<file path="src/rtl/demux16_pkg.sv">
// ---------------------------------------------------------------------------
// demux16_pkg
// Shared widths and types for the 1-to-16 bit demultiplexer / word collector.
//   WORD_W    : assembled word width (16)
//   SEL_W     : bit-position select width (4)
//   FULL_MASK : fill mask value meaning every position has been written
//   word_t    : 16-bit word / mask type
//   sel_t     : 4-bit position type
// ---------------------------------------------------------------------------
package demux16_pkg;

    localparam int unsigned WORD_W = 16;
    localparam int unsigned SEL_W  = 4;

    typedef logic [WORD_W-1:0] word_t;
    typedef logic [SEL_W-1:0]  sel_t;

    localparam word_t FULL_MASK = 16'hFFFF;

endpackage : demux16_pkg

</file>
<file path="src/rtl/demux16_decode.sv">
// ---------------------------------------------------------------------------
// demux16_decode
// Combinational 4-to-16 one-hot decoder with enable. Produces the per-bit
// write enables for the collection register and fill mask.
// Ports:
//   en_i     : enable; when low the output is all zeros
//   sel_i    : bit position to select
//   onehot_o : one-hot write enable, bit sel_i set when en_i is high
// ---------------------------------------------------------------------------
module demux16_decode
    import demux16_pkg::*;
(
    input  logic              en_i,
    input  logic [SEL_W-1:0]  sel_i,
    output logic [WORD_W-1:0] onehot_o
);

    always_comb begin
        onehot_o = '0;
        if (en_i) begin
            onehot_o[sel_i] = 1'b1;
        end
    end

endmodule : demux16_decode

</file>
<file path="src/rtl/demux16_collect.sv">
// ---------------------------------------------------------------------------
// demux16_collect
// Sequential 1-to-16 bit demultiplexer and word collector. Single bits are
// placed at their addressed position of a 16-bit collection register; once
// all 16 positions are written the word moves into a one-entry holding
// register presented on a valid/ready output.
//
// Configuration macro: DEMUX16_COLLECT_AUTO_SEL_EN
//   defined   : in_sel is ignored; an internal pointer (reset to 0,
//               incrementing per accept, wrapping 15->0) supplies the
//               position and overwrite is tied low.
//   undefined : positions come from in_sel.
//
// Ports:
//   clk       : rising-edge clock
//   rst       : synchronous active-high reset
//   in_bit    : data bit to place
//   in_sel    : target bit position
//   in_valid  : in_bit/in_sel valid this cycle
//   in_ready  : block can accept a bit (collection not full)
//   out_word  : assembled word
//   out_valid : out_word holds an undelivered word
//   out_ready : consumer accepts out_word this cycle
//   fill_mask : positions already written in the word being collected
//   overwrite : registered pulse, previous accept hit a filled position
// ---------------------------------------------------------------------------
module demux16_collect
    import demux16_pkg::*;
(
    input  logic              clk,
    input  logic              rst,
    input  logic              in_bit,
    input  logic [SEL_W-1:0]  in_sel,
    input  logic              in_valid,
    output logic              in_ready,
    output logic [WORD_W-1:0] out_word,
    output logic              out_valid,
    input  logic              out_ready,
    output logic [WORD_W-1:0] fill_mask,
    output logic              overwrite
);

    word_t coll_q, coll_d;
    word_t mask_q, mask_d;
    word_t word_q, word_d;
    logic  valid_q, valid_d;

    logic  full;
    logic  accept;
    logic  transfer;
    sel_t  pos;
    word_t we;

    assign full     = (mask_q == FULL_MASK);
    assign accept   = in_valid && !full;
    // Transfer only when the collection is complete; accept and transfer are
    // therefore mutually exclusive at any edge.
    assign transfer = full && (!valid_q || out_ready);

`ifdef DEMUX16_COLLECT_AUTO_SEL_EN
    sel_t ptr_q, ptr_d;
    logic unused_sel;

    assign unused_sel = ^in_sel;
    assign pos        = ptr_q;
    assign ptr_d      = accept ? sel_t'(ptr_q + 1'b1) : ptr_q;
    assign overwrite  = 1'b0;

    always_ff @(posedge clk) begin
        if (rst) begin
            ptr_q <= '0;
        end else begin
            ptr_q <= ptr_d;
        end
    end
`else
    logic ovw_q, ovw_d;

    assign pos       = in_sel;
    assign ovw_d     = |(mask_q & we);
    assign overwrite = ovw_q;

    always_ff @(posedge clk) begin
        if (rst) begin
            ovw_q <= 1'b0;
        end else begin
            ovw_q <= ovw_d;
        end
    end
`endif

    demux16_decode u_decode (
        .en_i     (accept),
        .sel_i    (pos),
        .onehot_o (we)
    );

    always_comb begin
        coll_d  = coll_q;
        mask_d  = mask_q;
        word_d  = word_q;
        valid_d = valid_q;
        if (transfer) begin
            // A drain at the same edge is absorbed: valid stays high.
            word_d  = coll_q;
            valid_d = 1'b1;
            coll_d  = '0;
            mask_d  = '0;
        end else begin
            if (valid_q && out_ready) begin
                valid_d = 1'b0;
            end
            coll_d = (coll_q & ~we) | (we & {WORD_W{in_bit}});
            mask_d = mask_q | we;
        end
    end

    always_ff @(posedge clk) begin
        if (rst) begin
            coll_q  <= '0;
            mask_q  <= '0;
            word_q  <= '0;
            valid_q <= 1'b0;
        end else begin
            coll_q  <= coll_d;
            mask_q  <= mask_d;
            word_q  <= word_d;
            valid_q <= valid_d;
        end
    end

    assign in_ready  = !full;
    assign out_word  = word_q;
    assign out_valid = valid_q;
    assign fill_mask = mask_q;

endmodule : demux16_collect

</file>
<file path="config.mk">
export PLATFORM = asap7
export DESIGN_NAME = demux16_collect
export DESIGN_NICKNAME = d
export VERILOG_FILES = /design/src/rtl/demux16_pkg.sv /design/src/rtl/demux16_decode.sv /design/src/rtl/demux16_collect.sv
export SDC_FILE = /design/constraint.sdc
export NUM_CORES = 1
export LEC_CHECK = 0
export BUFFER_PORTS_ARGS = -buffer_cell BUFx3_ASAP7_75t_R
export CORE_MARGIN = 1.5
export CORE_UTILIZATION = 40
export CORNER = TC
export CTS_CLUSTER_SIZE = 8
export DETAILED_ROUTE_END_ITERATION = 16
export PLACE_DENSITY_LB_ADDON = 0.05
export SLEW_MARGIN = 20
export SYNTH_ARGS = -nofsm -noshare
export SYNTH_HDL_FRONTEND = slang
export SYNTH_SLANG_ARGS = --single-unit
</file>
<file path="constraint.sdc">
# times in ps, capacitances in fF
create_clock -name clk -period 635 [get_ports clk]
set_clock_uncertainty 10 [all_clocks]
set_input_delay 0 -clock clk [delete_from_list [all_inputs] [get_ports clk]]
set_output_delay 0 -clock clk [all_outputs]
set_load 0.5 [all_outputs]
</file>
After elaboration in Yosys (flattened, before gate mapping):

Index checks and enable logic that the tools add are counted.

* reductions and logical operators: 10
* bitwise operators: 6
* order comparisons: 2
* muxes and demuxes: 5
* equality and inequality tests: 1

Operator list (count)
* bitwise AND 16 bit: 3
* bitwise OR 16 bit: 2
* equality test 16 bit, second input constant: 1
* 2-to-1 mux 16 bit: 1
* NOT 16 bit: 1
* OR reduction 16 bit: 1
* < comparator 4 x 5 -> 1 bit, second input constant: 1
* demux 1 bit (select 4 bit): 1
* greater-or-equal comparator 4 x 1 -> 1 bit, second input constant: 1
* logical AND 1 bit: 4
* 2-to-1 mux 1 bit: 3
* logical NOT 1 bit: 2
* nonzero test 2 bit: 1
* OR reduction 2 bit: 1
* logical OR 1 bit: 1

* input bits: 9
* register bits: 50
* word-level logic and storage cells: 29

Longest topological paths before layout:

Gate-level depths: netlist of run 1.

* depth after elaboration: 8
* gate-level depth with buffers: 7

Hierarchy:

Synthesis of run 1 repeated with hierarchy kept, for this count alone.

* cell total of the unflattened synthesis: 239
* area total of the unflattened synthesis: 32.747 sq um

Modules (own cells, without submodules)
* demux16_collect: instances 1, cells an instance 214, sequential area each 14.580 sq um, area each 30.035 sq um
* demux16_decode: instances 1, cells an instance 25, sequential area each 0.000 sq um, area each 2.712 sq um

Worst setup path before layout of run 1:

Ideal clock, no wire load.

* kind: register to register
* from: register mask_q[9], in the netlist fill_mask[9]
* to: register ovw_q, in the netlist overwrite
* data arrival time: 272.2 ps
* library setup time: 5.7 ps
* cell stages (with the launch flop): 7
* required time: 619.3 ps
* clock period less this slack: 287.9 ps
* path buffers: 0
* path slack: 347.1 ps
* cells stage by stage: DFFHQNx1 -> OR4x1 -> OR4x2 -> AND2x2 -> AO32x1 -> OR4x1 -> OA21x2

* cells in the longest elaborated chain, start to end: 6

RTL lines
* from (decl): line demux16_collect.sv:44 `word_t mask_q, mask_d;`
* from (signal assigned): line demux16_collect.sv:126 `mask_q <= mask_d;`
* equality test 16 bit: line demux16_collect.sv:54 `assign full = (mask_q == FULL_MASK);`
* logical NOT 1 bit: line demux16_collect.sv:55 `assign accept = in_valid && !full;`
* logical AND 1 bit: line demux16_collect.sv:55
* 2-to-1 mux 16 bit: line demux16_decode.sv:20 `if (en_i) begin`
* bitwise AND 16 bit *: line demux16_collect.sv:80 `assign ovw_d = |(mask_q & we);`
* OR reduction 16 bit *: line demux16_collect.sv:80
* to (signal assigned): line demux16_collect.sv:87 `ovw_q <= ovw_d;`
* to (decl): line demux16_collect.sv:77 `logic ovw_q, ovw_d;`

Every way passes the cells marked *; elsewhere a longest branch is shown, timed or not.
A chain may end at the register's enable or synchronous reset.

Worst setup path after layout of run 1:

* from: register mask_q[9], in the netlist fill_mask[9]
* to: register mask_q[2], in the netlist fill_mask[2]

* cells in the longest elaborated chain, start to end: 5
* elaborated cells between the ends (all ways): 7
* those cells by class: 1 x eq/ne; 1 x mux; 1 x bitwise; 4 x reduce/logical

RTL lines
* equality test 16 bit *: line demux16_collect.sv:54
* logical NOT 1 bit: line demux16_collect.sv:55
* logical AND 1 bit: line demux16_collect.sv:55
* 2-to-1 mux 16 bit: line demux16_decode.sv:20
* bitwise OR 16 bit: line demux16_collect.sv:114 `mask_d = mask_q | we;`

Marks and branches as above.

==> summary.txt, run 1 <==
Initial Util: 0.410
CTS root buffer: BUFx2
area grow syn2layout: 22.5%
Post-CTS Setup Repair Bufs: 0
vias: 2,344
final WL: 672 um
CP required: 686 ps
post-DP HPWL: 504 um
detailed-router iteration count before antenna repair: 3
vias in the first global route: 2,173
Antenna Violating Nets Remaining: 0
cell area after layout: 40.4 um2
dpl ws: 272 ps
crit path kind: register to register
Final Max Slew Viols: 0
Layout Nets: 322
Util after Layout: 0.502
max_cap viols: 0
wire per inst: 1.77 um
syn avg cell area: 0.131 um2
run status: finished clean
Worst Tran Pin Value: 163 ps
Core ar.: 80.4 um2
CTS Buf Count: 5
Area after DPL: 37.4 um2
most frequent cells in the layout: DFFHQNx1, BUFx3, INVx1
RSZ-0062 raised after global routing: false
Post-Place Cells: 346
setup TNS: 0 ps
crit path cell chain: OR4x1, OR4x2, INVx2, OAI21x1, NAND2x1, AOI21x1, BUFx2
worst skew pair latency: 58 ps
CTS tree: built
number of clock sinks: 50
Final period util: 0.582
largest net degree at the start of global routing: 33
Final setup viols: 0
Initial DRC Count: 76
Post-Syn Area: 33.0 um2
via/cell ratio: 6.17
global-route wire length before repair: 1.09 mm
leakage power: 41.0 nW
Min Clock Period, post-route: 369 ps
CP max-delay cell: OR4x2
WL M3: 297 um
Max VDD drop: 1.44 mV
critical path arrival: 420 ps
M2 wire length: 294 um
CP peak stage delay: 76 ps
pwr dens: 4310 nW/um2
GRT Util Overall: 0.0562
Non-Filler Instances: 380
critical path endpoint category: register
worst rel slew slack: 0.489
Buffers on Ports: 43
Max H-tree Level: 2
RD Place Congestion: 0.513
M4 wire length: 57 um
Die Height: 12.1 um
ratio of cells with drive above 1 in the final layout: 0.452
Yosys cell types: 30
total gr overflow: 0
final worst slack: 266 ps
CP Max Fanout: 14
post-synthesis sequential area ratio: 0.442
Max Clk Rate: 2710 MHz
# DRC: 0
commonest non-fill, non-tap cell in the layout: DFFHQNx1
clk slew on worst S/H paths: 47 ps
# diodes: 0
die width: 12.1 um
crit start category: register
syn_nets: 260
floorplan row count: 33
Hold Crit Class: input pin to register
final hold vios: 0
Post-Synthesis Cells: 251
Ports: 44
CTS Buffer Depth: 2
YS warnings: 1
DIE AREA: 146 um2
number of synthesized register bits: 50
==> metrics by stage <==
stage	hold WS, ps	total power, W
floorplan	-12.8	0.000110
global placement	3.54	0.000113
detailed placement	4.13	0.000113
CTS	1.06	0.000175
global route	1.15	0.000179
finish	3.75	0.000174
==> state kept, by name, indices dropped and copies added, names as in the netlist <==
name / flops
overwrite: 1
fill_mask: 16
coll_q: 16
out_word: 16
out_valid: 1
==> cell usage after synthesis <==
cell | count | area, um2
AND2x2 | 8 | 0.700
AND2x4 | 1 | 0.146
AND3x1 | 5 | 0.437
AND3x2 | 2 | 0.204
AND4x1 | 2 | 0.204
AND4x2 | 1 | 0.117
AND5x1 | 1 | 0.117
AO21x1 | 2 | 0.175
AO221x1 | 1 | 0.146
AO32x1 | 3 | 0.350
AO33x2 | 1 | 0.146
AOI21x1 | 13 | 1.52
BUFx2 | 8 | 0.583
BUFx3 | 3 | 0.262
BUFx6f | 3 | 0.437
DFFHQNx1 | 50 | 14.6
INVx1 | 41 | 1.79
INVx2 | 1 | 0.0583
NAND2x1 | 36 | 3.15
NAND2x2 | 2 | 0.292
NAND3x2 | 1 | 0.292
NOR2x1 | 4 | 0.350
OA211x2 | 31 | 3.62
OA21x2 | 8 | 0.816
OAI21x1 | 3 | 0.350
OR3x1 | 3 | 0.262
OR3x2 | 2 | 0.204
OR4x1 | 8 | 0.816
OR4x2 | 5 | 0.583
OR5x2 | 2 | 0.262
==> report_power, final <==
part | leakage (nW) | internal (W) | switching [W]
Sequential | 11.0 | 0.0000942 | 0.00000129
Combinational | 28.6 | 0.00000701 | 0.00000859
Clock | 1.49 | 0.0000313 | 0.0000315
==> metal layers <==
metal	track usage	part of all wire	vias up
M1	-	-	977
M2	0.129	0.44	1246
M3	0.106	0.44	97
M4	0.0237	0.085	24
M5	0.0169	0.034	0
M6	0	0	0
M7	0	0	-
==> what timing repair did <==
action	4_1_cts	5_1_grt
gates resized for setup	0	0
hold buffers	26	0
endpoints found under the hold margin	34	0
==> kinds of logic (layout without fill, tap and decap cells) <==
kind of cell           count (synthesis)  in the layout  share of synthesized area
AO/OA/AOI/OAI                         62             62                      0.216
AND/OR/NAND/NOR                       83             83                      0.247
buffers and inverters                 56            119                     0.0951
flip-flops                            50             50                      0.442
==> layout make-up <==
cell class	count	area, um2
repair buffers	69	5.66
fillers	436	40.0
well taps	66	1.92
flip-flops and latches	50	14.6
inverters	42	1.85
multi-input cells	145	15.3
clock inverters	1	0.102
clock buffers	7	1.01
==> worst max-delay path: cells and delay by family (launching register included) <==
kind	cells	cell delay (ps)
flops	1	73
buf+inv	2	47
simple gates	3	193
compound gates	2	42
==> path summary, 6_finish.rpt <==
kind            startpoint            end  slack [ps]  cells after the start
max           fill_mask[9]   fill_mask[2]         266                      7
min reg2reg  fill_mask[10]  fill_mask[10]          46                      1
max reg2reg   fill_mask[9]   fill_mask[2]         266                      7
min              in_sel[2]  fill_mask[15]           4                      5
Power figures use the tool's default switching activity.
==> run 2: changes to the inputs <==
--- a/config.mk
+++ b/config.mk
@@ -5,6 +5,7 @@
 export SDC_FILE = /design/constraint.sdc
 export NUM_CORES = 1
 export LEC_CHECK = 0
+export ABC_AREA = 1
 export BUFFER_PORTS_ARGS = -buffer_cell BUFx3_ASAP7_75t_R
 export CORE_MARGIN = 1.5
 export CORE_UTILIZATION = 40
==> constraint.sdc (replaced) <==
# times in ps, capacitances in fF
create_clock -name clk -period 345 [get_ports clk]
set_clock_uncertainty 10 [all_clocks]
set_input_delay 0 -clock clk [delete_from_list [all_inputs] [get_ports clk]]
set_output_delay 0 -clock clk [all_outputs]
set_load 0.5 [all_outputs]
==> summary.txt, run 2 <==
leakage power: 42.4 nW
final hold vios: 0
number of clock sinks: 50
CTS Buffer Depth: 2
clk slew on worst S/H paths: 48 ps
DIE AREA: 155 um2
Worst Tran Pin Value: 87.0 ps
Final setup viols: 0
post-synthesis sequential area ratio: 0.409
vias in the first global route: 2,232
top-count cell post-synth: DFFHQNx1
post-DP HPWL: 504 um
worst rel slew slack: 0.728
Min Clock Period, post-route: 316 ps
Final Max Slew Viols: 0
CTS tree: built
detailed-router iteration count before antenna repair: 2
critical path endpoint category: register
critical path arrival: 353 ps
worst skew pair latency: 58 ps
crit path kind: register to register
Area contributors post-synth: DFFHQNx1, AND2x2, AO21x1
RD Place Congestion: 0.497
Non-Filler Instances: 409
most frequent cells in the layout: DFFHQNx1, BUFx3, AND2x2
area grow syn2layout: 19.4%
Max Clk Rate: 3160 MHz
Core ar.: 86.3 um2
FFs w/ async S/R, synth: 0
vias: 2,347
total power draw: 0.000308 W
# diodes: 0
Hold Crit Class: input pin to register
max_cap viols: 0
WL M3: 283 um
Initial Util: 0.413
Yosys top cell area share: 0.409
Post-Syn Area: 35.6 um2
sequential power share: 0.565
# DRC: 0
Buffers on Ports: 43
Fillers: 488
Ports: 44
switch share: 0.243
Antenna Violating Nets Remaining: 0
CTS Buf Count: 5
commonest non-fill, non-tap cell in the layout: DFFHQNx1
post-synth top area cell: DFFHQNx1
RSZ-0062 raised after global routing: false
Post-Synthesis Cells: 288
YS warnings: 1
Initial DRC Count: 50
Die Height: 12.4 um
area of the multi-input gates: 18.3 um2
largest net degree at the start of global routing: 41
most frequent cells after synthesis: DFFHQNx1, AND2x2, INVx1
syn avg cell area: 0.124 um2
Post-CTS Setup Repair Bufs: 0
crit start category: register
Post-Place Cells: 389
final WL: 649 um
uppermost layer routed: M5
global-route wire length before repair: 1.08 mm
ratio of cells with drive above 1 in the final layout: 0.370
GRT Util Overall: 0.0541
R2R Setup Slk: 29 ps
CP Max Fanout: 40
Layout Nets: 349
CP required: 382 ps
internal power: 0.000233 W
M2 wire length: 308 um
run status: finished clean
pwr dens: 7240 nW/um2
Yosys cell types: 15
total gr overflow: 0
number of synthesized register bits: 50
floorplan row count: 34
wire per inst: 1.59 um
net switching power: 0.0000747 W
Comb power frac: 0.095
M4 wire length: 36 um
setup TNS: 0 ps
clock share of power: 0.340
Max H-tree Level: 2
CTS root buffer: BUFx2
ys flop type: DFFHQNx1
Max VDD drop: 2.07 mV
Reg area: 14.6 um2
die width: 12.4 um
Final period util: 0.917
via/cell ratio: 5.74
syn_nets: 297
==> run 2: changes by cell type in the layout (fill, tap and decap cells not counted), moves of 5 or more <==
cell,change
AND2x2,+34
OA211x2,-31
AO21x1,+30
NOR2x1,+26
NAND2x1,-24
NAND3x1,+16
BUFx2,-13
AOI21x1,+10
AND3x1,+8
OA21x2,+8
OR4x1,-8
OR4x2,-5
==> run 2: power by group through the flow <==
| stage | Combinational (W) | Clock (W) | Sequential [W] |
|---|---|---|---|
| 2_1_floorplan | 0.0000215 | 0 | 0.000182 |
| 6_report | 0.0000292 | 0.000105 | 0.000174 |
| 3_3_place_gp | 0.0000277 | 0 | 0.000182 |
| 5_1_grt | 0.0000310 | 0.000112 | 0.000174 |
| 4_1_cts | 0.0000294 | 0.000107 | 0.000174 |
| 3_5_place_dp | 0.0000277 | 0 | 0.000182 |
==> run 2: worst paths after layout <==
kind | startpoint | to | cells past startpoint
hold / removal | in_valid | coll_q[3] | 6
setup / recovery | fill_mask[7] | overwrite | 11
setup reg to reg | fill_mask[7] | overwrite | 11
hold reg to reg | out_word[5] | out_word[5] | 1
==> run 2: area by class of cell <==
class	instances	share of cell area
Multi-Input combinational cell	185	0.429
Timing Repair Buffer	58	0.118
Tap cell	68	0.0466
Inverter	40	0.0415
Clock inverter	1	0.00171
Clock buffer	7	0.0206
Sequential cell	50	0.343
==> run 2: kinds of logic (layout without fill, tap and decap cells) <==
kind of cell	count (synthesis)	after routing	synth area share
AND/OR/NAND/NOR	114	114	0.313
AO/OA/AOI/OAI	71	71	0.200
buffers and inverters	53	106	0.0786
flip-flops	50	50	0.409
==> run 2: metrics by stage <==
stage / utilization / worst slack, ps / hold slack (ps) / instance area (um2)
global placement: 0.472 / 59.2 / 23.3 / 40.7
finish: 0.493 / 28.6 / 5.43 / 42.5
detailed placement: 0.472 / 57.2 / 23.4 / 40.7
global route: 0.493 / 15.3 / 2.98 / 42.5
CTS: 0.492 / 33.1 / 0.724 / 42.5
floorplan: - / 78.5 / 5.92 / 35.6
==> run 2: what timing repair did <==
action                                 4_1_cts  5_1_grt
endpoints found under the hold margin       42        9
hold buffers                                11        1
resized for setup                            0        0
==> run 2: routing by layer <==
| metal | global-route usage | up-vias |
|---|---|---|
| M1 | - | 1014 |
| M2 | 0.135 | 1232 |
| M3 | 0.0972 | 78 |
| M4 | 0.0183 | 23 |
| M5 | 0.0143 | 0 |
| M6 | 0 | 0 |
| M7 | 0 | - |
==> run 2: worst max-delay path: stages (launching register included) <==
cell      delay, ps
DFFHQNx1         65
NOR2x1           17
NAND2x1          18
NOR2x1           20
AOI21x1          16
BUFx6f           37
NAND3x1          18
NAND2x1          19
NOR2x1           15
AND2x2           22
AOI21x1          11
BUFx2            21
==> run 3: changes to the inputs <==
--- a/config.mk
+++ b/config.mk
@@ -10,9 +10,10 @@
 export CORE_MARGIN = 1.5
 export CORE_UTILIZATION = 40
 export CORNER = TC
-export CTS_CLUSTER_SIZE = 8
+export CTS_CLUSTER_SIZE = 40
 export DETAILED_ROUTE_END_ITERATION = 16
 export PLACE_DENSITY_LB_ADDON = 0.05
+export REMOVE_ABC_BUFFERS = 1
 export SLEW_MARGIN = 20
 export SYNTH_ARGS = -nofsm -noshare
 export SYNTH_HDL_FRONTEND = slang
==> summary.txt, run 3 (same netlist as run 2, synthesis figures left out) <==
run status: finished clean
worst r2r dst: overwrite
CP Max Fanout: 28
# diodes: 0
post-DP HPWL: 507 um
Max VDD drop: 2.02 mV
WP buf/inv: 1
total power draw: 0.000276 W
CTS root buffer: BUFx2
Worst Tran Pin Value: 97.9 ps
GRT Util Overall: 0.0564
CP delay by family, top: simple AND/OR/NAND/NOR gates
Buffers on Ports: 43
R2R Setup Slk: 39 ps
CTS tree: built
Stages on worst setup path: 10
floorplan row count: 34
largest net degree at the start of global routing: 29
wire per inst: 1.66 um
detailed-router iteration count before antenna repair: 2
Core ar.: 86.3 um2
Max H-tree Level: 2
CP max-delay cell: DFFHQNx1
hold path cells: 5
Min Clock Period, post-route: 306 ps
Final period util: 0.886
CTS Buf Count: 5
Max Clk Rate: 3270 MHz
ratio of cells with drive above 1 in the final layout: 0.373
via/cell ratio: 5.65
Hold EP: coll_q[0]
total gr overflow: 0
final WL: 683 um
Util after Layout: 0.491
crit start category: register
area grow syn2layout: 18.8%
DIE AREA: 155 um2
vias: 2,322
Initial DRC Count: 28
worst rel slew slack: 0.694
final hold slack: 8.38 ps
vias in the first global route: 2,246
CP required: 376 ps
Layout Nets: 353
RSZ-0062 raised after global routing: false
Final setup viols: 0
pwr dens: 6520 nW/um2
Final Max Slew Viols: 0
Antenna Violating Nets Remaining: 0
RD Place Congestion: 0.511
die width: 12.4 um
clk slew on worst S/H paths: 42 ps
Hold Crit Class: input pin to register
most frequent cells in the layout: DFFHQNx1, BUFx3, AND2x2
max_cap viols: 0
min-delay src: in_sel[1]
CP peak stage delay: 64 ps
setup TNS: 0 ps
Die Height: 12.4 um
critical path arrival: 337 ps
leakage power: 41.9 nW
CTS Buffer Depth: 2
Initial Util: 0.413
critical path endpoint category: register
# DRC: 0
reg2reg path depth: 10
global-route wire length before repair: 1.09 mm
Ports: 44
number of clock sinks: 50
commonest non-fill, non-tap cell in the layout: DFFHQNx1
worst skew pair latency: 57 ps
crit path kind: register to register
Critical R2R Launch: fill_mask[12]
crit path cell chain: NOR2x1, NAND2x1, NOR2x1, AOI21x1, BUFx6f, NAND3x1, NAND2x1, NOR2x1, AND2x2, AOI21x1
final hold vios: 0
most frequent CP cell: NOR2x1
## run 3: worst register-to-register path, delay by kind of cell (launching register included)
family / cells / stage delay [ps]
AO/OA/AOI/OAI: 2 / 45
buffers and inverters: 1 / 43
flip-flops: 1 / 64
AND/OR/NAND/NOR: 7 / 129
## run 3: repair_timing
| action | in CTS | in global routing |
|---|---|---|
| setup buffers | 0 | 0 |
| hold buffers | 13 | 1 |
| hold endpoints to repair | 42 | 1 |
| resized for setup | 0 | 0 |
## run 3: layout make-up
| class | count | area, um2 |
|---|---|---|
| Clock buffer | 6 | 0.481 |
| Fill cell | 496 | 43.9 |
| Inverter | 40 | 1.76 |
| Tap cell | 68 | 1.98 |
| Multi-Input combinational cell | 185 | 18.3 |
| Timing Repair Buffer | 62 | 5.28 |
| Sequential cell | 50 | 14.6 |
## run 3: worst max path at each step
stage	from	end	slack (ps)
floorplan	fill_mask[7]	coll_q[10]	-30
global placement	fill_mask[12]	overwrite	46
detailed placement	fill_mask[12]	overwrite	45
CTS	fill_mask[12]	overwrite	38
global route	fill_mask[12]	overwrite	26
finish	fill_mask[12]	overwrite	39
## run 3: layer usage
metal | part of all wire | track usage | vias to the layer above | routed length, um
M7 | 0 | 0 | - | 0
M6 | 0 | 0 | 0 | 0
M5 | 0.032 | 0.0151 | 0 | 22
M4 | 0.070 | 0.0223 | 27 | 48
M3 | 0.47 | 0.114 | 95 | 321
M2 | 0.42 | 0.123 | 1180 | 290
M1 | - | - | 1020 | -
## run 3: report_power, final
group / internal, W / switching [W] / total, W
Clock: 0.0000203 / 0.0000515 / 0.0000718
Sequential: 0.000173 / 0.00000135 / 0.000174
Combinational: 0.0000136 / 0.0000167 / 0.0000303
Total: 0.000206 / 0.0000696 / 0.000276
## run 3: per-stage QoR
step           setup WS (ps)  area, um2  std cells
3_5_place_dp            45.4       40.8        391
3_3_place_gp            45.8       40.8        391
4_1_cts                 38.4       42.3        410
5_1_grt                 26.2       42.3        411
6_report                39.4       42.3        411
2_1_floorplan          -30.0       34.6        275
